This run uses the ASAP7 PDK with modified .lib files. The gates' delay, capacitance and power values were changed, so the results differ from those of the original ASAP7. The other PDK files (.lef, .gds, wire RC) are unchanged.

--- src/rtl/sigmoid_eval_ctrl.sv ---
// Sequencer for one stochastic sigmoid datapath: clears it, streams an LFSR-compared
// bitstream into it, and counts output ones over a fixed window.
module sigmoid_eval_ctrl #(
    parameter int unsigned WIDTH        = 8,
    parameter int unsigned STREAM_LEN   = 255,
    parameter int unsigned WARMUP       = 16,
    parameter int unsigned CLEAR_CYCLES = 2,
    parameter int unsigned LFSR_SEED    = 1,
    localparam int unsigned CW          = $clog2(STREAM_LEN + 1)
) (
    input  logic             clk,
    input  logic             rst,
    input  logic             in_valid,
    output logic             in_ready,
    input  logic [WIDTH-1:0] in_value,
    output logic             out_valid,
    input  logic             out_ready,
    output logic [CW-1:0]    out_count,
    output logic             busy,
    output logic             dp_n_rst,
    output logic             dp_x,
    input  logic             dp_y
);

    localparam int unsigned PMAX0 = (CLEAR_CYCLES > WARMUP) ? CLEAR_CYCLES : WARMUP;
    localparam int unsigned PMAX  = (PMAX0 > STREAM_LEN) ? PMAX0 : STREAM_LEN;
    localparam int unsigned PW    = $clog2(PMAX + 1);
    localparam logic [WIDTH-1:0] SEED = WIDTH'(LFSR_SEED);
    // Feedback taps: x^8+x^6+x^5+x^4+1 or x^16+x^14+x^13+x^11+1
    localparam logic [WIDTH-1:0] TAPS = (WIDTH == 16) ? WIDTH'(32'h0000_B400)
                                                      : WIDTH'(32'h0000_00B8);

    if (!(WIDTH == 8 || WIDTH == 16)) begin : g_bad_width
        $error("sigmoid_eval_ctrl: WIDTH must be 8 or 16");
    end
    if (SEED == '0) begin : g_bad_seed
        $error("sigmoid_eval_ctrl: LFSR_SEED must be nonzero");
    end
    if (STREAM_LEN < 1 || CLEAR_CYCLES < 1) begin : g_bad_len
        $error("sigmoid_eval_ctrl: STREAM_LEN and CLEAR_CYCLES must be >= 1");
    end

    typedef enum logic [2:0] {
        S_CLEAR,
        S_IDLE,
        S_WARMUP,
        S_RUN,
        S_DONE
    } state_t;

    state_t           state;
    logic [PW-1:0]    phase;
    logic             boot;
    logic [WIDTH-1:0] lfsr;
    logic [WIDTH-1:0] value;
    logic [WIDTH-1:0] lfsr_nxt;

    always_comb lfsr_nxt = {lfsr[WIDTH-2:0], ^(lfsr & TAPS)};

    always_ff @(posedge clk or posedge rst) begin
        if (rst) begin
            state     <= S_CLEAR;
            phase     <= '0;
            boot      <= 1'b1;
            lfsr      <= SEED;
            value     <= '0;
            in_ready  <= 1'b0;
            out_valid <= 1'b0;
            out_count <= '0;
            busy      <= 1'b1;
            dp_n_rst  <= 1'b0;
            dp_x      <= 1'b0;
        end else begin
            case (state)
                S_CLEAR: begin
                    if (phase == PW'(CLEAR_CYCLES - 1)) begin
                        phase    <= '0;
                        dp_n_rst <= 1'b1;
                        if (boot) begin
                            // First clear after reset parks in IDLE instead of streaming
                            boot     <= 1'b0;
                            state    <= S_IDLE;
                            in_ready <= 1'b1;
                            busy     <= 1'b0;
                        end else begin
                            state <= (WARMUP == 0) ? S_RUN : S_WARMUP;
                            dp_x  <= (lfsr < value);
                        end
                    end else begin
                        phase <= phase + PW'(1);
                    end
                end
                S_IDLE: begin
                    if (in_valid) begin
                        value     <= in_value;
                        lfsr      <= SEED;
                        out_count <= '0;
                        state     <= S_CLEAR;
                        in_ready  <= 1'b0;
                        busy      <= 1'b1;
                        dp_n_rst  <= 1'b0;
                    end
                end
                S_WARMUP: begin
                    lfsr <= lfsr_nxt;
                    dp_x <= (lfsr_nxt < value);
                    if (phase == PW'(WARMUP - 1)) begin
                        phase <= '0;
                        state <= S_RUN;
                    end else begin
                        phase <= phase + PW'(1);
                    end
                end
                S_RUN: begin
                    out_count <= out_count + CW'(dp_y);
                    if (phase == PW'(STREAM_LEN - 1)) begin
                        phase     <= '0;
                        state     <= S_DONE;
                        dp_x      <= 1'b0;
                        out_valid <= 1'b1;
                    end else begin
                        phase <= phase + PW'(1);
                        lfsr  <= lfsr_nxt;
                        dp_x  <= (lfsr_nxt < value);
                    end
                end
                S_DONE: begin
                    if (out_ready) begin
                        out_valid <= 1'b0;
                        state     <= S_IDLE;
                        in_ready  <= 1'b1;
                        busy      <= 1'b0;
                    end
                end
                default: begin
                    state     <= S_CLEAR;
                    phase     <= '0;
                    in_ready  <= 1'b0;
                    out_valid <= 1'b0;
                    busy      <= 1'b1;
                    dp_n_rst  <= 1'b0;
                    dp_x      <= 1'b0;
                end
            endcase
        end
    end

endmodule

--- config.mk ---
export PLATFORM = asap7
export DESIGN_NAME = sigmoid_eval_ctrl
export DESIGN_NICKNAME = d
export VERILOG_FILES = /design/src/rtl/sigmoid_eval_ctrl.sv
export SDC_FILE = /design/constraint.sdc
export NUM_CORES = 1
export LEC_CHECK = 0
export ABC_AREA = 1
export BUFFER_PORTS_ARGS = -buffer_cell BUFx2_ASAP7_75t_R
export CAP_MARGIN = 40
export CORE_MARGIN = 1
export CORE_UTILIZATION = 54
export CORNER = TC
export CTS_CLUSTER_DIAMETER = 15
export CTS_CLUSTER_SIZE = 14
export DETAILED_ROUTE_END_ITERATION = 6
export PLACE_DENSITY = 0.76
export SETUP_SLACK_MARGIN = 40.0
export SLEW_MARGIN = 20
export SYNTH_ARGS = -nofsm -noshare
export SYNTH_HDL_FRONTEND = slang
export SYNTH_SLANG_ARGS = --single-unit
export TC_NLDM_LIB_FILES = /design/modified/asap7sc7p5t_AO_RVT_TT_nldm_211120.lib /design/modified/asap7sc7p5t_INVBUF_RVT_TT_nldm_220122.lib /design/modified/asap7sc7p5t_OA_RVT_TT_nldm_211120.lib /design/modified/asap7sc7p5t_SIMPLE_RVT_TT_nldm_211120.lib /design/modified/asap7sc7p5t_SEQ_RVT_TT_nldm_220123.lib
--- constraint.sdc ---
# times in ps, capacitances in fF
create_clock -name clk -period 260 [get_ports clk]
set_input_delay 13 -clock clk [delete_from_list [all_inputs] [get_ports clk]]
set_output_delay 13 -clock clk [all_outputs]
set_load 10 [all_outputs]
--- asap7_excerpts/config.mk ---
# Some lines of asap7/config.mk
# The design's config.mk overrides what is set with ?=.
export DONT_USE_CELLS          = *x1p*_ASAP7* *xp*_ASAP7*
export DONT_USE_CELLS          += SDF* ICG*
export IO_PLACER_H             ?= M4
export IO_PLACER_V             ?= M5
export PLACE_DENSITY ?= 0.60
export MIN_ROUTING_LAYER       ?= M2
export MIN_CLK_ROUTING_LAYER   ?= M4
export MAX_ROUTING_LAYER       ?= M7
--- asap7_excerpts/tech.lef ---
# Some lines of asap7/lef/asap7_tech_1x_201209.lef
LAYER M2
  TYPE ROUTING ;
  DIRECTION HORIZONTAL ;
  WIDTH 0.018 ;
  PITCH 0.045 0.036 ;
END M2
LAYER M3
  TYPE ROUTING ;
  DIRECTION VERTICAL ;
  PITCH 0.036 ;
  WIDTH 0.018 ;
END M3
LAYER M4
  TYPE ROUTING ;
  DIRECTION HORIZONTAL ;
  PITCH 0.048 ;
  WIDTH 0.024 ;
END M4
LAYER M5
  TYPE ROUTING ;
  DIRECTION VERTICAL ;
  PITCH 0.048 ;
  WIDTH 0.024 ;
END M5
LAYER M6
  TYPE ROUTING ;
  DIRECTION HORIZONTAL ;
  PITCH 0.064 ;
  WIDTH 0.032 ;
END M6
LAYER M7
  TYPE ROUTING ;
  DIRECTION VERTICAL ;
  PITCH 0.064 ;
  WIDTH 0.032 ;
  TYPE ROUTING ;
  DIRECTION VERTICAL ;
END M7
# Some lines of asap7/lef/asap7sc7p5t_28_R_1x_220121a.lef
SITE asap7sc7p5t
  CLASS CORE ;
  SIZE 0.054 BY 0.270 ;
END asap7sc7p5t
--- asap7_excerpts/setRC.tcl ---
# Some lines of asap7/setRC.tcl
# Resistance in kohm and capacitance in fF, per um of wire. Final timing uses extracted values instead.
set_layer_rc -layer M2 -resistance 4.62311E-02 -capacitance 1.84542E-01
set_layer_rc -layer M3 -resistance 3.63251E-02 -capacitance 1.53955E-01
set_layer_rc -layer M4 -resistance 2.03083E-02 -capacitance 1.89434E-01
set_layer_rc -layer M5 -resistance 1.93005E-02 -capacitance 1.71593E-01
set_layer_rc -layer M6 -resistance 1.18619E-02 -capacitance 1.76146E-01
set_layer_rc -layer M7 -resistance 1.25311E-02 -capacitance 1.47030E-01
set_wire_rc -signal -resistance 3.23151E-02 -capacitance 1.73323E-01
set_wire_rc -clock -resistance 5.13971E-02 -capacitance 1.44549E-01
--- asap7_excerpts/modified/cells.lib ---
/* modified .lib: these are not the original PDK's values */
/* Excerpt of the modified library that the flow read. It holds, for a selection of cell families,
   the type with the most instances after synthesis of run 1. Some cells of the worst setup path
   after synthesis of run 1 are included. Delay tables are given for some arcs of that path, cut to
   the rows and columns near its slews and loads. Of an arc's conditions, only those that set its
   delay on the path are kept. Further tables are examples, with their first few index points only.
   All files have the units and conditions of the first. Other cells, attributes and tables are
   omitted. */
/* /design/modified/asap7sc7p5t_AO_RVT_TT_nldm_211120.lib (modified) */
library (asap7sc7p5t_AO_RVT_TT_nldm_211120) {
  delay_model : table_lookup;
  capacitive_load_unit (1,ff);
  leakage_power_unit : "1pW";
  time_unit : "1ps";
  voltage_unit : "1V";
  nom_voltage : 0.7;
  lu_table_template (delay_template_7x7_x1) {
    variable_1 : input_net_transition;
    variable_2 : total_output_net_capacitance;
  }
  cell (AO21x1_ASAP7_75t_R) {
    area : 0.08748;
    leakage_power () {
      value : 172.293;
    }
    pin (Y) {
      direction : output;
      function : "(A1 * A2) + (B)";
      timing () {
        related_pin : "A1";
        timing_sense : positive_unate;
        timing_type : combinational;
        cell_rise (delay_template_7x7_x1) {
          index_1 ("5, 10, 20");
          index_2 ("0.72, 1.44, 2.88");
          values ( \
            "19.5211, 23.3525, 30.3147", \
            "20.8182, 24.6478, 31.6036", \
            "23.2008, 27.0345, 34.0045" \
          );
        }
      }
    }
    pin (A1) {
      direction : input;
      capacitance : 0.45594;
    }
    pin (A2) {
      direction : input;
      capacitance : 0.467416;
    }
    pin (B) {
      direction : input;
      capacitance : 0.468004;
    }
  }
}
/* /design/modified/asap7sc7p5t_INVBUF_RVT_TT_nldm_220122.lib (modified) */
library (asap7sc7p5t_INVBUF_RVT_TT_nldm_211120) {
  lu_table_template (delay_template_7x7_x1) {
    variable_1 : input_net_transition;
    variable_2 : total_output_net_capacitance;
  }
  cell (BUFx2_ASAP7_75t_R) {
    area : 0.0729;
    leakage_power () {
      value : 167.804;
    }
    pin (Y) {
      direction : output;
      function : "A";
      timing () {
        related_pin : "A";
        timing_sense : positive_unate;
        timing_type : combinational;
        cell_rise (delay_template_7x7_x1) {
          index_1 ("5, 10, 20");
          index_2 ("1.44, 2.88");
          values ( \
            "15.5966, 18.6502", \
            "17.2338, 20.2232", \
            "20.209, 23.2187" \
          );
        }
      }
    }
    pin (A) {
      direction : input;
      capacitance : 0.491537;
    }
  }
  cell (INVx1_ASAP7_75t_R) {
    area : 0.04374;
    leakage_power () {
      value : 63.4369;
    }
    pin (Y) {
      direction : output;
      function : "!A";
      timing () {
        related_pin : "A";
        timing_sense : negative_unate;
        timing_type : combinational;
        cell_rise (delay_template_7x7_x1) {
          index_1 ("5, 10");
          index_2 ("0.72, 1.44");
          values ( \
            "8.70301, 12.4", \
            "10.9612, 14.636" \
          );
        }
      }
    }
    pin (A) {
      direction : input;
      capacitance : 0.570334;
    }
  }
}
/* /design/modified/asap7sc7p5t_OA_RVT_TT_nldm_211120.lib (modified) */
library (asap7sc7p5t_OA_RVT_TT_nldm_211120) {
  lu_table_template (delay_template_7x7_x1) {
    variable_1 : input_net_transition;
    variable_2 : total_output_net_capacitance;
  }
  power_lut_template (power_template_7x7_x1) {
    variable_1 : input_transition_time;
    variable_2 : total_output_net_capacitance;
  }
  cell (OA21x2_ASAP7_75t_R) {
    area : 0.10206;
    pin (Y) {
      direction : output;
      function : "(A1 * B) + (A2 * B)";
      timing () {
        related_pin : "B";
        timing_sense : positive_unate;
        timing_type : combinational;
        when : "(A1 * !A2)";
        cell_rise (delay_template_7x7_x1) {
          index_1 ("20, 40");
          index_2 ("1.44, 2.88, 5.76, 11.52");
          values ( \
            "27.5033, 31.5037, 38.4595, 51.3201", \
            "31.9318, 35.9808, 42.9974, 55.9034" \
          );
        }
      }
    }
    pin (A1) {
      direction : input;
      capacitance : 0.382732;
    }
    pin (A2) {
      direction : input;
      capacitance : 0.403575;
    }
    pin (B) {
      direction : input;
      capacitance : 0.395131;
    }
  }
  cell (OAI21x1_ASAP7_75t_R) {
    area : 0.11664;
    leakage_power () {
      value : 112.068;
    }
    pin (Y) {
      direction : output;
      function : "(!A1 * !A2) + (!B)";
      timing () {
        related_pin : "A2";
        timing_sense : negative_unate;
        timing_type : combinational;
        cell_rise (delay_template_7x7_x1) {
          index_1 ("20, 40, 80");
          index_2 ("0.72, 1.44");
          values ( \
            "15.4325, 18.7575", \
            "19.3703, 23.339", \
            "24.9669, 29.8118" \
          );
        }
      }
      internal_power () {
        related_pin : "B";
        when : "(!A1 * A2)";
        rise_power (power_template_7x7_x1) {
          index_1 ("5, 10, 20");
          index_2 ("0.72, 1.44, 2.88");
          values ( \
            "0.380818, 0.384908, 0.39148", \
            "0.369725, 0.377133, 0.379826", \
            "0.364905, 0.36707, 0.37561" \
          );
        }
      }
    }
    pin (A1) {
      direction : input;
      capacitance : 0.767556;
    }
    pin (A2) {
      direction : input;
      capacitance : 0.657223;
    }
    pin (B) {
      direction : input;
      capacitance : 0.862976;
    }
  }
}
/* /design/modified/asap7sc7p5t_SIMPLE_RVT_TT_nldm_211120.lib (modified) */
library (asap7sc7p5t_SIMPLE_RVT_TT_nldm_211120) {
  lu_table_template (delay_template_7x7_x1) {
    variable_1 : input_net_transition;
    variable_2 : total_output_net_capacitance;
  }
  power_lut_template (power_template_7x7_x1) {
    variable_1 : input_transition_time;
    variable_2 : total_output_net_capacitance;
  }
  cell (AND3x1_ASAP7_75t_R) {
    area : 0.08748;
    leakage_power () {
      value : 124.942;
    }
    pin (Y) {
      direction : output;
      function : "(A * B * C)";
      timing () {
        related_pin : "A";
        timing_sense : positive_unate;
        timing_type : combinational;
        cell_rise (delay_template_7x7_x1) {
          index_1 ("5, 10, 20");
          index_2 ("0.72, 1.44");
          values ( \
            "20.589, 24.1445", \
            "21.8071, 25.407", \
            "24.5012, 27.9976" \
          );
        }
      }
    }
    pin (A) {
      direction : input;
      capacitance : 0.460009;
    }
    pin (B) {
      direction : input;
      capacitance : 0.431352;
    }
    pin (C) {
      direction : input;
      capacitance : 0.430786;
    }
  }
  cell (MAJx2_ASAP7_75t_R) {
    area : 0.13122;
    leakage_power () {
      value : 163.212;
    }
    pin (Y) {
      direction : output;
      function : "(A * B) + (A * C) + (B * C)";
      timing () {
        related_pin : "A";
        timing_sense : positive_unate;
        timing_type : combinational;
        cell_rise (delay_template_7x7_x1) {
          index_1 ("5, 10, 20");
          index_2 ("1.44, 2.88");
          values ( \
            "17.2271, 20.284", \
            "18.3998, 21.4506", \
            "20.9713, 24.0102" \
          );
        }
      }
    }
    pin (A) {
      direction : input;
      capacitance : 0.567737;
    }
    pin (B) {
      direction : input;
      capacitance : 1.07132;
    }
    pin (C) {
      direction : input;
      capacitance : 0.91106;
    }
  }
  cell (NAND2x1_ASAP7_75t_R) {
    area : 0.08748;
    leakage_power () {
      value : 79.3749;
    }
    pin (Y) {
      direction : output;
      function : "(!A) + (!B)";
    }
    pin (A) {
      direction : input;
      capacitance : 0.831754;
    }
    pin (B) {
      direction : input;
      capacitance : 0.831878;
    }
  }
  cell (NAND2x2_ASAP7_75t_R) {
    area : 0.1458;
    pin (Y) {
      direction : output;
      function : "(!A) + (!B)";
      timing () {
        related_pin : "B";
        timing_sense : negative_unate;
        timing_type : combinational;
        cell_rise (delay_template_7x7_x1) {
          index_1 ("20, 40, 80");
          index_2 ("1.44, 2.88");
          values ( \
            "17.8896, 22.5027", \
            "23.9204, 30.1197", \
            "32.4887, 41.0941" \
          );
        }
      }
    }
    pin (A) {
      direction : input;
      capacitance : 1.61452;
    }
    pin (B) {
      direction : input;
      capacitance : 1.7132;
    }
  }
  cell (NAND3x1_ASAP7_75t_R) {
    area : 0.16038;
    pin (Y) {
      direction : output;
      function : "(!A) + (!B) + (!C)";
      timing () {
        related_pin : "A";
        timing_sense : negative_unate;
        timing_type : combinational;
        cell_fall (delay_template_7x7_x1) {
          index_1 ("20, 40, 80");
          index_2 ("0.72, 1.44, 2.88");
          values ( \
            "14.0288, 17.6725, 23.6699", \
            "17.3925, 22.4165, 30.3724", \
            "20.993, 27.6907, 38.5981" \
          );
        }
      }
    }
    pin (A) {
      direction : input;
      capacitance : 1.08661;
    }
    pin (B) {
      direction : input;
      capacitance : 1.05868;
    }
    pin (C) {
      direction : input;
      capacitance : 1.01472;
    }
  }
  cell (NOR2x1_ASAP7_75t_R) {
    area : 0.08748;
    leakage_power () {
      value : 78.7803;
    }
    pin (Y) {
      direction : output;
      function : "(!A * !B)";
      internal_power () {
        related_pin : "B";
        rise_power (power_template_7x7_x1) {
          index_1 ("5, 10");
          index_2 ("0.72, 1.44, 2.88");
          values ( \
            "0.412827, 0.420917, 0.426731", \
            "0.399738, 0.412188, 0.415641" \
          );
        }
      }
    }
    pin (A) {
      direction : input;
      capacitance : 0.680925;
    }
    pin (B) {
      direction : input;
      capacitance : 0.691682;
    }
  }
  cell (NOR2x2_ASAP7_75t_R) {
    area : 0.1458;
    pin (Y) {
      direction : output;
      function : "(!A * !B)";
      timing () {
        related_pin : "B";
        timing_sense : negative_unate;
        timing_type : combinational;
        cell_fall (delay_template_7x7_x1) {
          index_1 ("10, 20, 40");
          index_2 ("5.76, 11.52");
          values ( \
            "21.6155, 34.0355", \
            "26.2217, 38.5639", \
            "34.5091, 47.9558" \
          );
        }
      }
    }
    pin (A) {
      direction : input;
      capacitance : 1.31294;
    }
    pin (B) {
      direction : input;
      capacitance : 1.39456;
    }
  }
  cell (TIEHIx1_ASAP7_75t_R) {
    area : 0.04374;
    leakage_power () {
      value : 0.719003;
    }
    pin (H) {
      direction : output;
      function : "1";
    }
  }
  cell (XOR2x2_ASAP7_75t_R) {
    area : 0.16038;
    leakage_power () {
      value : 246.474;
    }
    pin (Y) {
      direction : output;
      function : "(A * !B) + (!A * B)";
      timing () {
        related_pin : "A";
        timing_sense : positive_unate;
        timing_type : combinational;
        when : "!B";
        cell_rise (delay_template_7x7_x1) {
          index_1 ("5, 10, 20");
          index_2 ("1.44, 2.88");
          values ( \
            "17.022, 19.9089", \
            "17.9134, 20.7983", \
            "19.5663, 22.4377" \
          );
        }
      }
    }
    pin (A) {
      direction : input;
      capacitance : 0.626169;
    }
    pin (B) {
      direction : input;
      capacitance : 0.660981;
    }
  }
}
/* /design/modified/asap7sc7p5t_SEQ_RVT_TT_nldm_220123.lib (modified) */
library (asap7sc7p5t_SEQ_RVT_TT_nldm_220123) {
  lu_table_template (delay_template_7x7) {
    variable_1 : input_net_transition;
    variable_2 : total_output_net_capacitance;
  }
  power_lut_template (passive_power_template_7x1) {
    variable_1 : input_transition_time;
  }
  cell (DFFASRHQNx1_ASAP7_75t_R) {
    area : 0.37908;
    leakage_power () {
      value : 265.471;
    }
    pin (QN) {
      direction : output;
      function : "IQN";
      timing () {
        related_pin : "CLK";
        timing_sense : non_unate;
        timing_type : rising_edge;
        cell_fall (delay_template_7x7) {
          index_1 ("5, 10");
          index_2 ("2.88, 5.76, 11.52");
          values ( \
            "56.4615, 67.7421, 85.8984", \
            "57.9141, 69.1946, 87.355" \
          );
        }
      }
    }
    pin (CLK) {
      direction : input;
      capacitance : 0.333287;
      internal_power () {
        when : "(!D * !RESETN * !SETN * !QN)";
        rise_power (passive_power_template_7x1) {
          index_1 ("5, 10");
          values ( \
            "0.349788, 0.345981" \
          );
        }
      }
    }
    pin (D) {
      direction : input;
      capacitance : 0.404409;
    }
    pin (RESETN) {
      direction : input;
      capacitance : 0.532649;
    }
    pin (SETN) {
      direction : input;
      capacitance : 0.777204;
    }
    ff (IQN,IQNN) {
      clear : "!SETN";
      clocked_on : "CLK";
      next_state : "!D";
      preset : "!RESETN";
    }
  }
}
Results with the modified .lib:
# == Yosys cells after proc, flatten, opt, wreduce, memory -nomap -nowiden ==
# Index checks and enable logic that the tools add are counted.
# op_classes
n_addsub,2
mul,0
n_div,0
order_cmp,2
eq_ne,15
shift,0
muxes,34
bitwise,4
n_reduce_logical,17
# ops
op,n
2-to-1 mux 8 bit,6
one-hot mux 8 bit (4 select lines),1
one-hot mux 8 bit (3 select lines),1
< comparator 8 bit,2
"!= test 2 bit, second input constant",8
one-hot mux 8 bit (2 select lines),1
2-to-1 mux 3 bit,5
one-hot mux 3 bit (5 select lines),1
2-to-1 mux 1 bit,13
one-hot mux 1 bit (4 select lines),3
AND reduction 3 bit,4
AND reduction 5 bit,2
adder 8 x 1 -> 8 bit,1
"adder 8 x 1 -> 8 bit, second input constant",1
"equality test 8 x 1 -> 1 bit, second input constant",1
"equality test 8 x 4 -> 1 bit, second input constant",1
"equality test 8 bit, second input constant",1
XOR reduction 8 bit,1
"equality test 3 x 2 -> 1 bit, second input constant",2
one-hot mux 1 bit (3 select lines),2
AND reduction 2 bit,3
OR reduction 3 bit,2
NOT 1 bit,4
OR reduction 2 bit,2
6 further kinds,6
# totals
reg_bits,41
latch_bits,0
ram_bits,0
mem_bits_ro,0
inputBits,13
out_inout_bits,13
word_cells,85
memories,0

# == Logic depth before layout (Yosys ltp) ==
# Gate-level depths: netlist of run 1.
# logic_depth
ltp_word,4
mapped_depth,8
depth_no_buf,8

# == Worst setup path after synthesis of run 1 ==
# OpenSTA, ideal clock, no wires.
# synth_path
path_type,reg-to-reg
startpoint,register state[2]
endpoint,register in_ready
arrival_ps,223.9
setup_slack_ps,12.1
stages_incl_launch_ff,7
cell_sequence,DFFASRHQNx1 > NAND2x2 > NOR2x2 > NAND2x2 > OA21x2 > NAND3x1 > OAI21x1
# synth_via
elab_chain_len,4
word_cells_on_any_way,13
classes_between,eq/ne: 8; mux: 1; bitwise: 1; reduce/logical: 3
# synth_rtl
element,line_no,source
"start, declared",51,state_t state;
"start signal, assigned",86,state <= (WARMUP == 0) ? S_RUN : S_WARMUP;
equality test 3 x 2 -> 1 bit,74,case (state)
OR reduction 2 bit (no line),n/a,
NOT 1 bit (no line),n/a,
AND reduction 5 bit (no line),n/a,
"end signal, assigned",67,in_ready <= 1'b0;
"end signal, assigned",83,in_ready <= 1'b1;
"end signal, assigned",99,in_ready <= 1'b0;
"end, declared",14,"output logic in_ready,"
# Several ways; a longest one is shown, not always the timed one.
# A chain may end at the register's enable or synchronous reset.

# == Worst setup path after layout of run 1 ==
# layout_path
startpoint,register phase[0]
endpoint,register phase[2]
# layout_via
elab_chain_len,3
word_cells_on_any_way,8
classes_between,add/sub: 1; eq/ne: 3; mux: 4
# layout_rtl
element,line_no,source
"start, declared",52,logic [PW-1:0] phase;
"start signal, assigned",90,phase <= phase + PW'(1);
"start signal, assigned",111,phase <= phase + PW'(1);
"start signal, assigned",122,phase <= phase + PW'(1);
"adder 8 x 1 -> 8 bit, or another cell as far along","90, 111, 122",
2-to-1 mux 8 bit (on tied branches),"76, 107, 116",
one-hot mux 8 bit (4 select lines) (*),74,
# Every way passes the cells marked *; elsewhere a longest branch is shown, timed or not.

# == The excerpt's cells in the synthesized netlist of run 1 ==
# synth_cells_by_type
lib_cell,n,area_um2
INVx1,47,2.056
DFFASRHQNx1,41,15.542
NOR2x1,34,2.974
OAI21x1,23,2.683
AND3x1,22,1.925
NAND2x1,20,1.750
AO21x1,15,1.312
XOR2x2,10,1.604
NAND2x2,5,0.729
OA21x2,5,0.510
BUFx2,4,0.292
NAND3x1,3,0.481
MAJx2,3,0.394
NOR2x2,1,0.146
TIEHIx1,1,0.044
other types (14),70,7.975
all cells,304,40.416

# == Worst setup path after synthesis of run 1, arc by arc ==
# OpenSTA, ideal clock, no wires.
# synth_launch
path_type,reg-to-reg
launch_clock_arrival_ps,0.0
# synth_arcs
lib_cell,pins,edge_in_out,input_slew_ps,load_fF,arc_delay_ps,out_arrival_ps
DFFASRHQNx1,CLK->QN,rise->fall,0.0,4.87,62.8,62.8
NAND2x2,A->Y,fall->rise,42.7,2.12,31.5,94.3
NOR2x2,B->Y,rise->fall,32.2,7.33,34.8,129.1
NAND2x2,B->Y,fall->rise,48.6,1.30,25.1,154.2
OA21x2,B->Y,rise->rise,26.6,4.32,36.5,190.7
NAND3x1,A->Y,rise->fall,26.7,1.31,18.6,209.2
OAI21x1,A2->Y,fall->rise,24.0,0.40,14.7,223.9
# synth_capture
arrival_ps,223.9
required_ps,236.0
setup_slack_ps,12.1

Results with the modified .lib:
==> results summary, run 1 <==
The startpoint kind of the worst setup timing path is a flop. The worst min-delay path category is input port to flop. After detailed routing, the number of remaining DRC violations is 0.

Global routing consumed, over all layers together, 8.92% of the routing resources. The number of storage elements in the synthesis netlist is 41. On the worst path, the slowest cell contributes a delay of 60 ps.

The total area of multi-input combinational cells is between 20 and 25 sq um. The flip-flop and latch area is about 16 sq um. The share of the synthesized area in the top cell type is 38.5%. The most numerous cell on the critical path is OAI21x1_ASAP7_75t_R. The worst endpoint required time came out at just under 300 ps. Detailed placement finished with a half-perimeter wire length of ~570 um. Yosys attributes the largest share of cell area to DFFASRHQNx1_ASAP7_75t_R, NOR2x1_ASAP7_75t_R, OAI21x1_ASAP7_75t_R. The length of the first detailed-routing pass in iterations is 3. Of the available clock period, the critical path in the final layout requires 95.2%. The number of endpoints failing setup at the final stage is 0. The tightest slew margin relative to the limit is between 60 and 70%. The average via count per standard cell came out at 6.16. The count of routing violations after the opening detailed-route iteration came out at 65. The total CTS buffers is 5.

The largest individual stage delay along the critical path comes from the cell DFFASRHQNx1_ASAP7_75t_R. Summing every instance area after synthesis gives ~40 sq um. The mean routed wirelength per cell is ~1.6 um.

The final setup skew came out at 4.70 ps. Adding up every negative setup slack in the final design gives 0 ps. For the worst-skew pair, the clock arrives at the later sink with an insertion delay of 45 ps. Counting instances in the post-synthesis netlist gives the leading cell types as INVx1_ASAP7_75t_R, DFFASRHQNx1_ASAP7_75t_R, NOR2x1_ASAP7_75t_R. The worst path in the final design needs a cycle of 247 ps, including I/O delays and setup. The die outline area came out at 113 sq um. The mean area per synthesized cell came out at 0.133 sq um. The worst hold path stage count is 3. The arrival time at the worst endpoint is 277 ps. The final global-route overflow total came out at 0. The number of pins with negative max-slew slack in the final report came out at 0.

The fraction of the yosys area taken by sequential cells is 38.5%. The path depth of the worst reg2reg path came out at 8. The worst setup timing slack at the placement stage came out at 15.5 ps. In this run the worst path has a maximum fanout of 6.

The maximum level of the CTS H-tree came out at 2. The die is about 11 um wide. IR analysis of the VDD net gives a maximum drop of 3050 uV. CTS placed an instance of BUFx2_ASAP7_75t_R at the clock tree root. The first global-routing pass estimated 1.29 mm of wire. Static timing analysis puts the maximum clock frequency at 4040 MHz. The final wirelength is 801 um.

The cell row count is 31. Setup repair after global routing could not meet its margin everywhere. From bottom edge to top edge, the die measures between 10 and 15 um. The share of final-layout standard cells stronger than drive strength 1 came out at between 40% and 50%.

The worst setup path is captured at a flop. The maximum count of clock buffers along a single path came out at 2. The largest net degree at the start of global routing came out at 20. For this run, the number of Yosys warnings is 1. The net total in the final layout is 438. The placeable core region came out at 71.9 sq um. At the pin with the least slew margin, the transition time is 115 ps.

Across the run, the number of max-cap violations was 0. By startpoint and endpoint, the worst setup path is classified as flop to flop. The total power per unit cell area came out at roughly 9100 nW/um^2.

The number of buffers inserted by port buffering came out at 25. Pin placement for this block handled 26 I/O pins. The share of flip-flops with an asynchronous set or reset is 100%. At the end of routability-driven placement, the weighted congestion stood at approximately 0.56. The count of distinct cell types in the synthesized netlist is 29.

Setup slack closes at 12.5 ps. The static leakage came out at 0.0597 uW. The number of vias after detailed routing came out at 3007. The most used flip-flop cell after synthesis is DFFASRHQNx1_ASAP7_75t_R. The run finished with clean final reports. The number of global-route vias before repair came out at 2825.

The CTS tree is done. The number of clock sinks seen by CTS came out at just over 40. The final antenna diode count came out at 0. The remaining antenna violation count after routing is 0.

The signal on the critical path passes through INVx2 > NOR2x2 > NAND2x2 > OAI21x1 > BUFx3 > AND3x4 > OAI21x1 > AND2x2. The hold violation count in the final report was 0. The area added between synthesis and finish came out at 29.9%. After technology mapping, the gate count stands at just over 300. Clock-pin slew was measured on the worst setup and hold paths at 28 ps. The number of fill cells came out at ~360. Once the floorplan was initialized, standard cells occupied 56.2% of the core.

The dominant cell type by area after synthesis is DFFASRHQNx1_ASAP7_75t_R. Among all cell types in the netlist, the one instantiated most often is INVx1_ASAP7_75t_R.
[worst max-delay path: cells and delay by family, from the launching register on]
| kind | cells | cell delay (ps) |
|---|---|---|
| AOI/OAI and AO/OA | 2 | 37 |
| buffers and inverters | 2 | 47 |
| DFF | 1 | 60 |
| and+or+nand+nor | 4 | 87 |
[through the flow]
stage	cell area, sq um	power (uW)	util, %	hold slack, ps	cells
after global routing	52.5	488	73.1	3.28	488
after detailed placement	46.4	375	64.6	41.4	438
final	52.5	477	73.1	4.51	488
after floorplan	42.3	348	-	34.2	344
after CTS	50.3	477	70.0	2.49	474
after global placement	46.4	373	64.6	42.0	438
[what timing repair did]
item	in CTS	in global routing
setup buffers	19	13
hold buffers	9	0
pin swaps	13	17
gates resized for setup	17	18
hold endpoints to repair	12	0
setup endpoints to repair	35	38
gates cloned	0	1
[final cells by class]
class,count,area share [%]
Tap cell,62,3.44
Clock buffer,8,1.36
Sequential cell,41,29.6
Timing Repair Buffer,81,13.9
Multi-Input combinational cell,202,43.5
Tie cell,41,3.41
Inverter,53,4.78
[layout by cell type, fill, tap and decap left out, types with 3 or more instances in the layout]
cell type                netlist  layout
OA21x2_ASAP7_75t_R             5       5
NOR2x2_ASAP7_75t_R             1       5
AOI21x1_ASAP7_75t_R           10      10
AND2x4_ASAP7_75t_R             2       3
INVx2_ASAP7_75t_R              5       9
NOR2x1_ASAP7_75t_R            34      30
BUFx2_ASAP7_75t_R              4      39
AO21x2_ASAP7_75t_R             7       7
MAJx2_ASAP7_75t_R              3       3
OAI22x1_ASAP7_75t_R            9       9
AND4x1_ASAP7_75t_R             5       5
AO21x1_ASAP7_75t_R            15      15
BUFx3_ASAP7_75t_R              3      35
TIEHIx1_ASAP7_75t_R            1      41
AND3x1_ASAP7_75t_R            22      16
XNOR2x2_ASAP7_75t_R            9       9
BUFx6f_ASAP7_75t_R             1      12
OAI21x1_ASAP7_75t_R           23      23
NAND2x1_ASAP7_75t_R           20      16
AND3x2_ASAP7_75t_R             0       3
INVx1_ASAP7_75t_R             47      42
DFFASRHQNx1_ASAP7_75t_R       41      41
NAND2x2_ASAP7_75t_R            5       9
XOR2x2_ASAP7_75t_R            10      10
AND3x4_ASAP7_75t_R             0       3
AND2x2_ASAP7_75t_R            13      13
[final timing paths]
check | slack [ps] | to | startpoint
worst max-delay path | 13 | phase[2] | phase[0]
worst min-delay path | 5 | value[3] | in_value[3]
worst max register to register | 13 | phase[2] | phase[0]
worst min register to register | 47 | out_valid | out_valid
max in group asynchronous | 175 | phase[3] | rst
min in group asynchronous | 9 | in_ready | rst
[flip-flops by register name (all words and copies together) (netlist names)]
name	count
dp_x	1
value	8
state	3
phase	8
out_valid	1
out_count	8
boot	1
lfsr	8
dp_n_rst	1
in_ready	1
busy	1
[cells by family (layout without fill, tap and decap cells)]
kind of cell | count (synthesis) | after routing | share of synthesized area (%)
xor gates and xnor gates | 19 | 19 | 7.54
adders and majority gates | 3 | 3 | 0.974
AOI/OAI and AO/OA | 74 | 74 | 20.6
buffers and inverters | 61 | 142 | 7.72
other | 1 | 41 | 0.108
DFF | 41 | 41 | 38.5
and+or+nand+nor | 105 | 106 | 24.6
[layer usage]
metal	routed length (um)	part of all wire (%)	track usage, %
M5	19	2.4	1.84
M3	413	52	18.5
M6	0	0	0
M4	76	9.5	2.52
M7	0	0	0
M2	291	36	20.4
[power by group]
part	total, uW	leakage, uW	internal [uW]	switching (uW)
clock network	103	0.000965	54.0	48.7
logic	169	0.0525	77.7	91.3
registers	205	0.00618	197	7.90
Power figures use the tool's default switching activity.
==> run 2, diff against run 1 <==
==> constraint.sdc (replaced) <==
# times in ps, capacitances in fF
create_clock -name clk -period 260 [get_ports clk]
set_input_delay 26 -clock clk [delete_from_list [all_inputs] [get_ports clk]]
set_output_delay 26 -clock clk [all_outputs]
set_load 10 [all_outputs]
Results with the modified .lib:
==> run 2 against run 1 <==
  * Final area fell by 4.1%
  * Clock skew rose by 0.85 ps
  * Non-clock buffer count fell by 17
  * Largest cell class unchanged
==> results summary, run 2 (same netlist as run 1, synthesis figures left out) <==
The worst setup timing slack at the placement stage is 16.4 ps. The delay of the slowest cell on the worst path is about 64 ps. In the final layout, the share of cells above drive strength 1 is 37.7%. Walking the worst path, the cells encountered are INVx2 > NOR2x2 > NAND2x2 > OAI21x1 > BUFx3 > AND3x1 > OAI21x1 > AND2x2. The tightest slew margin relative to the limit came out at 80.9%.

The library cell used most frequently in the layout, excluding fill and tap cells, is INVx1_ASAP7_75t_R. The slowest stage of the critical path belongs to the cell DFFASRHQNx1_ASAP7_75t_R. Detailed placement finished with a half-perimeter wire length of 549 um.

The most numerous cell type found on the critical path is OAI21x1_ASAP7_75t_R. The die span in x came out at 10.7 um. The starting utilization of the core area is 56.2%. The fraction of the cycle the final worst path needs is 91.8%. Setup repair after global routing could not meet its margin everywhere. Summing over every cut layer, the via total after detailed routing is 2866. For this run, design rule violations remaining after detail routing come to 0.

The largest net degree at the start of global routing came out at 37. The number of endpoints failing setup at the final stage came out at 0. The total CTS buffers is 5. The vertical extent of the die came out at 10.7 um. The max-cap violation count is 0.

The capturing element type of the critical path is a flop. Before antenna repair, the detailed router went through 3 iterations. The run finished with clean final reports. The worst min-delay path category is input port to async pin. The maximum level of the CTS H-tree is 2. The critical-path maximum fanout is 5. TritonCTS built the clock tree. The number of global-route vias before repair was between 2000 and 3000. The number of pins with negative max-slew slack in the final report was 0. The net count of the finished layout is 420. The global-route wire length before repair is between 1 and 1.5 mm. Once detail routing completed, the nets flagged for antenna violations numbered 0.

The routability congestion estimate is between 0.5 and 0.6. The worst setup margin is 21.2 ps. Compared with the post-synthesis result, the final layout area differs by 24.6%. The worst endpoint required time came out at 291 ps. The number of buffers inserted by port buffering is 25. The pin slew with the least headroom to its limit is just over 60 ps. The setup TNS came out at 0 ps. The clock latency at the later pin of the worst-skew pair came out at 47 ps. The I/O pin count is 26.

The final global-route overflow total came out at 0. The placeable core region is around 70 sq um. The overall power of the completed layout is 479 uW. For the worst setup path, the data arrival time is roughly 270 ps. The clock input transition at the sequential cells of the worst setup and hold paths is 31 ps. The final critical delay including setup and external delays came out at 239 ps.

CTS placed an instance of BUFx2_ASAP7_75t_R at the clock tree root. On the critical path the largest part of the delay comes from simple AND/OR/NAND/NOR gates. The total power per unit cell area is 9510 nW/um^2. The number of buffers and inverters on the critical path is 2. The worst setup path is launched from a flop.

The clock net in this run drives a total of around 40 sinks. Summed over all layers, the routed wires come to between 700 and 800 um. The detailed router finished its first iteration with 42 violations. The library cells used most frequently in the layout, excluding fill and tap cells, are INVx1_ASAP7_75t_R, DFFASRHQNx1_ASAP7_75t_R, TIEHIx1_ASAP7_75t_R, BUFx2_ASAP7_75t_R, BUFx3_ASAP7_75t_R.

For this design the static power due to leakage is 0.0543 uW. The final antenna diode count is 0. The total routing usage reported by global routing came out at 8.21%. Across the routed clock network, the largest skew measured is 5.55 ps.

The die covers 113 sq um. The maximum ir drop on the vdd rail came out at 3230 uV. The cell row count came out at 31. After detailed routing, the average wire length per cell comes to 1.62 um. The maximum count of clock buffers along a single path is 2. The upper clock frequency limit is 4190 MHz.

The critical path in this run is classified as flop to flop. The average via count per standard cell is a little over 6. The hold violation count in the final report is 0.
==> run 2: cell types whose count changed in the layout (fill, tap and decap cells not counted), moves of 2 or more <==
| cell | delta |
|---|---|
| AND3x1_ASAP7_75t_R | +2 |
| BUFx2_ASAP7_75t_R | -7 |
| NOR2x2_ASAP7_75t_R | +2 |
| BUFx3_ASAP7_75t_R | -4 |
| AND3x4_ASAP7_75t_R | -3 |
| BUFx6f_ASAP7_75t_R | -6 |
| NOR2x1_ASAP7_75t_R | -2 |
==> run 2: tightest hold or removal path, stage by stage <==
cell	delay (ps)
BUFx2_ASAP7_75t_R	13
BUFx2_ASAP7_75t_R	15
INVx1_ASAP7_75t_R	27
==> run 2: path summary, 6_finish.rpt <==
kind	slack, ps	from	endpoint	depth (start not counted)
min	4	rst	value[7]	3
max in group asynchronous	176	rst	lfsr[0]	4
min in group clk	8	in_value[5]	value[5]	3
min reg2reg	47	out_valid	out_valid	1
max reg2reg	21	phase[0]	phase[2]	8
max	21	phase[0]	phase[2]	8
==> run 2: per-stage QoR <==
stage / cell area (sq um) / hold slack, ps / utilization [%] / std cells
finish: 50.4 / 3.78 / 70.1 / 470
global route: 50.4 / 5.66 / 70.1 / 470
CTS: 48.7 / 4.35 / 67.7 / 457
detailed placement: 46.2 / 45.3 / 64.3 / 435
global placement: 46.2 / 44.5 / 64.3 / 435
floorplan: 42.3 / 45.9 / - / 344
==> run 2: power breakdown <==
| group | total (uW) | switching, uW | leakage (uW) | internal, uW |
|---|---|---|---|---|
| Sequential | 205 | 7.63 | 0.00618 | 197 |
| Clock | 109 | 51.4 | 0.00108 | 57.1 |
| Combinational | 166 | 91.7 | 0.0470 | 73.9 |
| Total | 479 | 151 | 0.0543 | 328 |
==> run 2: layout make-up <==
class | instances | area (sq um)
Multi-Input combinational cell | 201 | 22.4
Fill cell | 377 | 21.5
Sequential cell | 41 | 15.5
Tie cell | 41 | 1.79
Clock buffer | 7 | 0.685
Inverter | 53 | 2.49
Timing Repair Buffer | 64 | 5.55
Clock inverter | 1 | 0.0729
Tap cell | 62 | 1.81
==> run 2: metal layers <==
layer | vias to the layer above | share of wire, % | GRT usage [%] | wire [um]
M1 | 1141 | - | - | -
M2 | 1572 | 38 | 18.7 | 287
M3 | 137 | 52 | 17.2 | 395
M4 | 16 | 8.7 | 2.31 | 66
M5 | 0 | 1.8 | 1.61 | 14
M6 | 0 | 0 | 0 | 0
M7 | - | 0 | 0 | 0
==> run 2: what timing repair did <==
action | CTS | global route
endpoints found under the hold margin | 6 | 0
gates resized for setup | 12 | 14
endpoints found under the setup margin | 36 | 35
gates cloned | 0 | 1
setup buffers | 12 | 12
hold buffers | 2 | 0
pin swaps | 6 | 8
==> run 3, diff against run 2 <==
--- a/config.mk
+++ b/config.mk
@@ -5,7 +5,7 @@
 export SDC_FILE = /design/constraint.sdc
 export NUM_CORES = 1
 export LEC_CHECK = 0
-export ABC_AREA = 1
+export ABC_AREA = 0
 export BUFFER_PORTS_ARGS = -buffer_cell BUFx2_ASAP7_75t_R
 export CAP_MARGIN = 40
 export CORE_MARGIN = 1
Results with the modified .lib:
==> run 3 against run 2 <==
  * The flow now finishes with violations (negative setup slack)
  * Clock skew is 1.0 ps lower
  * Synthesized cell count fell by 11%
  * Total power fell by 12%
  * Core utilization is 0.65 points higher
  * Via count down 0.49%
  * Critical path type unchanged
  * Critical endpoint is now phase[1]
  * Largest cell class unchanged
  * Largest power group unchanged
==> results summary, run 3 <==
The run finished, with violations left. The checks that failed: negative setup slack. The number of pins with negative max-slew slack in the final report came out at 0. Of all flip-flops after synthesis, the portion carrying an async set or reset was 100%. For the pin with the worst max-slew slack, the measured transition is 137 ps.

After the first detailed-routing iteration, the DRC count stood at 62. The maximum ir drop on the vdd rail came out at 2680 uV. In the post-synthesis netlist, the cell with the most instances is DFFASRHQNx1_ASAP7_75t_R. The maximum count of clock buffers along a single path came out at 2. The total power per unit cell area came out at 8960 nW/um^2.

The die covers 105 sq um. The worst setup path is launched from a flop. The remaining antenna violation count after routing came out at 0. Buffers inserted during clock tree synthesis total 5. After synthesis, the cell types taking the most area are DFFASRHQNx1_ASAP7_75t_R, OAI21x1_ASAP7_75t_R, OA21x2_ASAP7_75t_R. The length of the first detailed-routing pass in iterations is 4. In this run the critical register-to-register path is captured at phase[1].

The setup TNS came out at -763 ps. The die is 10.2 um tall. The number of vias after detailed routing is between 2000 and 3000. The arrival time at the worst endpoint came out at roughly 350 ps.

The setup check on the worst reg-to-reg path leaves a slack of -50 ps. The upper clock frequency limit is 3230 MHz. The area growth from synthesis to layout is 28.1%. The M3 layer wire length in the routed design is 370 um.

The placeable core region is 66.5 sq um. The most frequent standard cell in the layout excluding fill and tap cells is BUFx3_ASAP7_75t_R. The fraction of the yosys area taken by sequential cells came out at 42.4%.

The fraction of the core area covered by cells at the end of the flow came out at 70.7%. DFFASRHQNx1_ASAP7_75t_R takes more of the synthesized area than any other cell. The detailed-routing wirelength on M2 is 250 um. In this run the worst hold path is classified as input port to async pin. The worst setup margin is -49.5 ps. The critical-path maximum fanout came out at 4. In the final layout, the share of cells above drive strength 1 is 41.1%. In this run the tool buffered the top-level ports with 25 buffer cells.

0 antenna diodes ended up in the layout. The number of storage elements in the synthesis netlist came out at 41. The share of the synthesized area in the top cell type is 42.4%.

The top cell types in the final layout, fill and taps aside, are BUFx3_ASAP7_75t_R, DFFASRHQNx1_ASAP7_75t_R, TIEHIx1_ASAP7_75t_R, INVx1_ASAP7_75t_R, BUFx2_ASAP7_75t_R. Clock tree synthesis found a total of 41 sinks. The number of global-route vias before repair is around 2600. The worst register-to-register path has a depth of 6. The tightest hold path in the finished design has a slack of 12.7 ps. The total standard cell area after synthesis is 36.7 sq um. The number of fill cells is 362. STA classifies the critical path endpoint as a flop. The tightest slew margin relative to the limit is 57.2%. The final wirelength came out at 707 um. The global-route wire length before repair is approximately 1.1 mm. The final global-route overflow total came out at 0.

The root cell of the clock tree is BUFx2_ASAP7_75t_R. The number of warning messages in the yosys log is 1. The mean area per synthesized cell came out at 0.135 sq um. For the final database, setup skew stands at 4.52 ps.

The worst register-to-register path begins at phase[4]. The critical setup path kind is flop to flop. Dividing the detail-routed via count by the number of cells gives 6.42. Across every metal layer, demand over resource in global routing totals 8.67%. The routability congestion estimate is 0.542. The flip-flop and latch area is 15.5 sq um. The number of endpoints failing setup at the final stage came out at 24.

The cell row count is 30. The final critical delay including setup and external delays is 310 ps. In the synthesized netlist, the cells that appear most often are DFFASRHQNx1_ASAP7_75t_R, INVx1_ASAP7_75t_R, BUFx2_ASAP7_75t_R. The fraction of the cycle the final worst path needs is 119%. The routed design uses 66 um of M4 wire. In this run the number of H-tree levels came out at 2. The net total in the final layout is 397. The mean routed wirelength per cell came out at 1.59 um.

TritonCTS built the clock tree. The clock input transition at the sequential cells of the worst setup and hold paths came out at 29 ps. The hold violation count in the final report came out at 0. Counting every instance in the synthesized netlist gives 272. Across the run, the number of max-cap violations was 0. Once the floorplan was initialized, standard cells occupied 55.2% of the core.

The residual DRC count came out at 0. At the later pin of the worst-skew pair, clock insertion delay measures 46 ps. In the synthesized netlist the dominant register cell turns out to be DFFASRHQNx1_ASAP7_75t_R. Setup repair after global routing could not meet its margin everywhere. Counting distinct cell types in the post-synthesis netlist gives 32. In this run the horizontal extent of the chip is 10.2 um. The post-detailed-placement half-perimeter wirelength came out at 515 um. The I/O pin count is 26. The total area of multi-input combinational cells is 17.9 sq um. Entering global routing, the biggest net connects 19 pins. For this design the static power due to leakage is 0.0525 uW. For the worst setup path, the data required time is 300 ps.
run 3: how the worst max path moves through the flow:
stage	startpoint	endpoint	slack, ps	depth (start not counted)
6_report	phase[4]	phase[1]	-50	6
5_1_grt	phase[4]	phase[1]	-56	6
2_1_floorplan	phase[2]	phase[1]	-71	8
3_3_place_gp	phase[2]	phase[1]	-44	6
3_5_place_dp	phase[2]	phase[1]	-52	6
4_1_cts	phase[2]	phase[1]	-48	6
run 3: stage by stage:
stage | worst slack (ps) | power (uW) | area [sq um] | std cells
3_5_place_dp | -51.8 | 340 | 44.3 | 417
2_1_floorplan | -70.8 | 316 | 38.8 | 312
4_1_cts | -47.6 | 422 | 46.4 | 440
5_1_grt | -56.4 | 433 | 47.0 | 444
6_report | -49.5 | 421 | 47.0 | 444
3_3_place_gp | -44.1 | 339 | 44.3 | 417
run 3: cells by family (layout without fill, tap and decap cells):
logic type / Yosys count / after routing / synth area share, %
buffers and inverters: 61 / 133 / 9.50
DFF: 41 / 41 / 42.4
xor gates and xnor gates: 9 / 9 / 3.93
adders and majority gates: 2 / 2 / 0.715
other: 1 / 41 / 0.119
and+or+nand+nor: 85 / 85 / 21.0
AOI/OAI and AO/OA: 73 / 73 / 22.4
run 3: timing repair:
item,in CTS,in global routing
setup buffers,14,4
hold buffers,1,0
resized for setup,6,4
endpoints found under the setup margin,39,40
hold endpoints to repair,1,0
gates cloned,1,0
pin swaps,22,15
run 3: where the power goes:
part           internal, uW  leakage (uW)  switching [uW]
Clock                  37.4      0.000703            48.9
Combinational          56.1        0.0457            77.6
Sequential              190       0.00610            11.2
run 3: routing by layer:
metal	track usage (%)	up-vias	part of all wire, %
M2	18.7	1573	35
M6	0	0	0
M7	0	-	0
M1	-	1100	-
M5	2.88	0	2.7
M3	18.4	157	52
M4	2.08	22	9.3
run 3: cell type report:
cell class	instances	share of cell area [%]
Sequential cell	41	33.1
Clock buffer	6	1.02
Tap cell	60	3.72
Tie cell	41	3.81
Clock inverter	1	0.155
Inverter	36	3.44
Timing Repair Buffer	90	16.8
Multi-Input combinational cell	169	38.0
run 3: worst max-delay path, cell delays in order (launching register included):
cell and delay, ps:
DFFASRHQNx1_ASAP7_75t_R 55, OR4x1_ASAP7_75t_R 51, OR5x1_ASAP7_75t_R 68, OA21x2_ASAP7_75t_R 39, OA21x2_ASAP7_75t_R 28, OR2x2_ASAP7_75t_R 29, AO32x1_ASAP7_75t_R 34
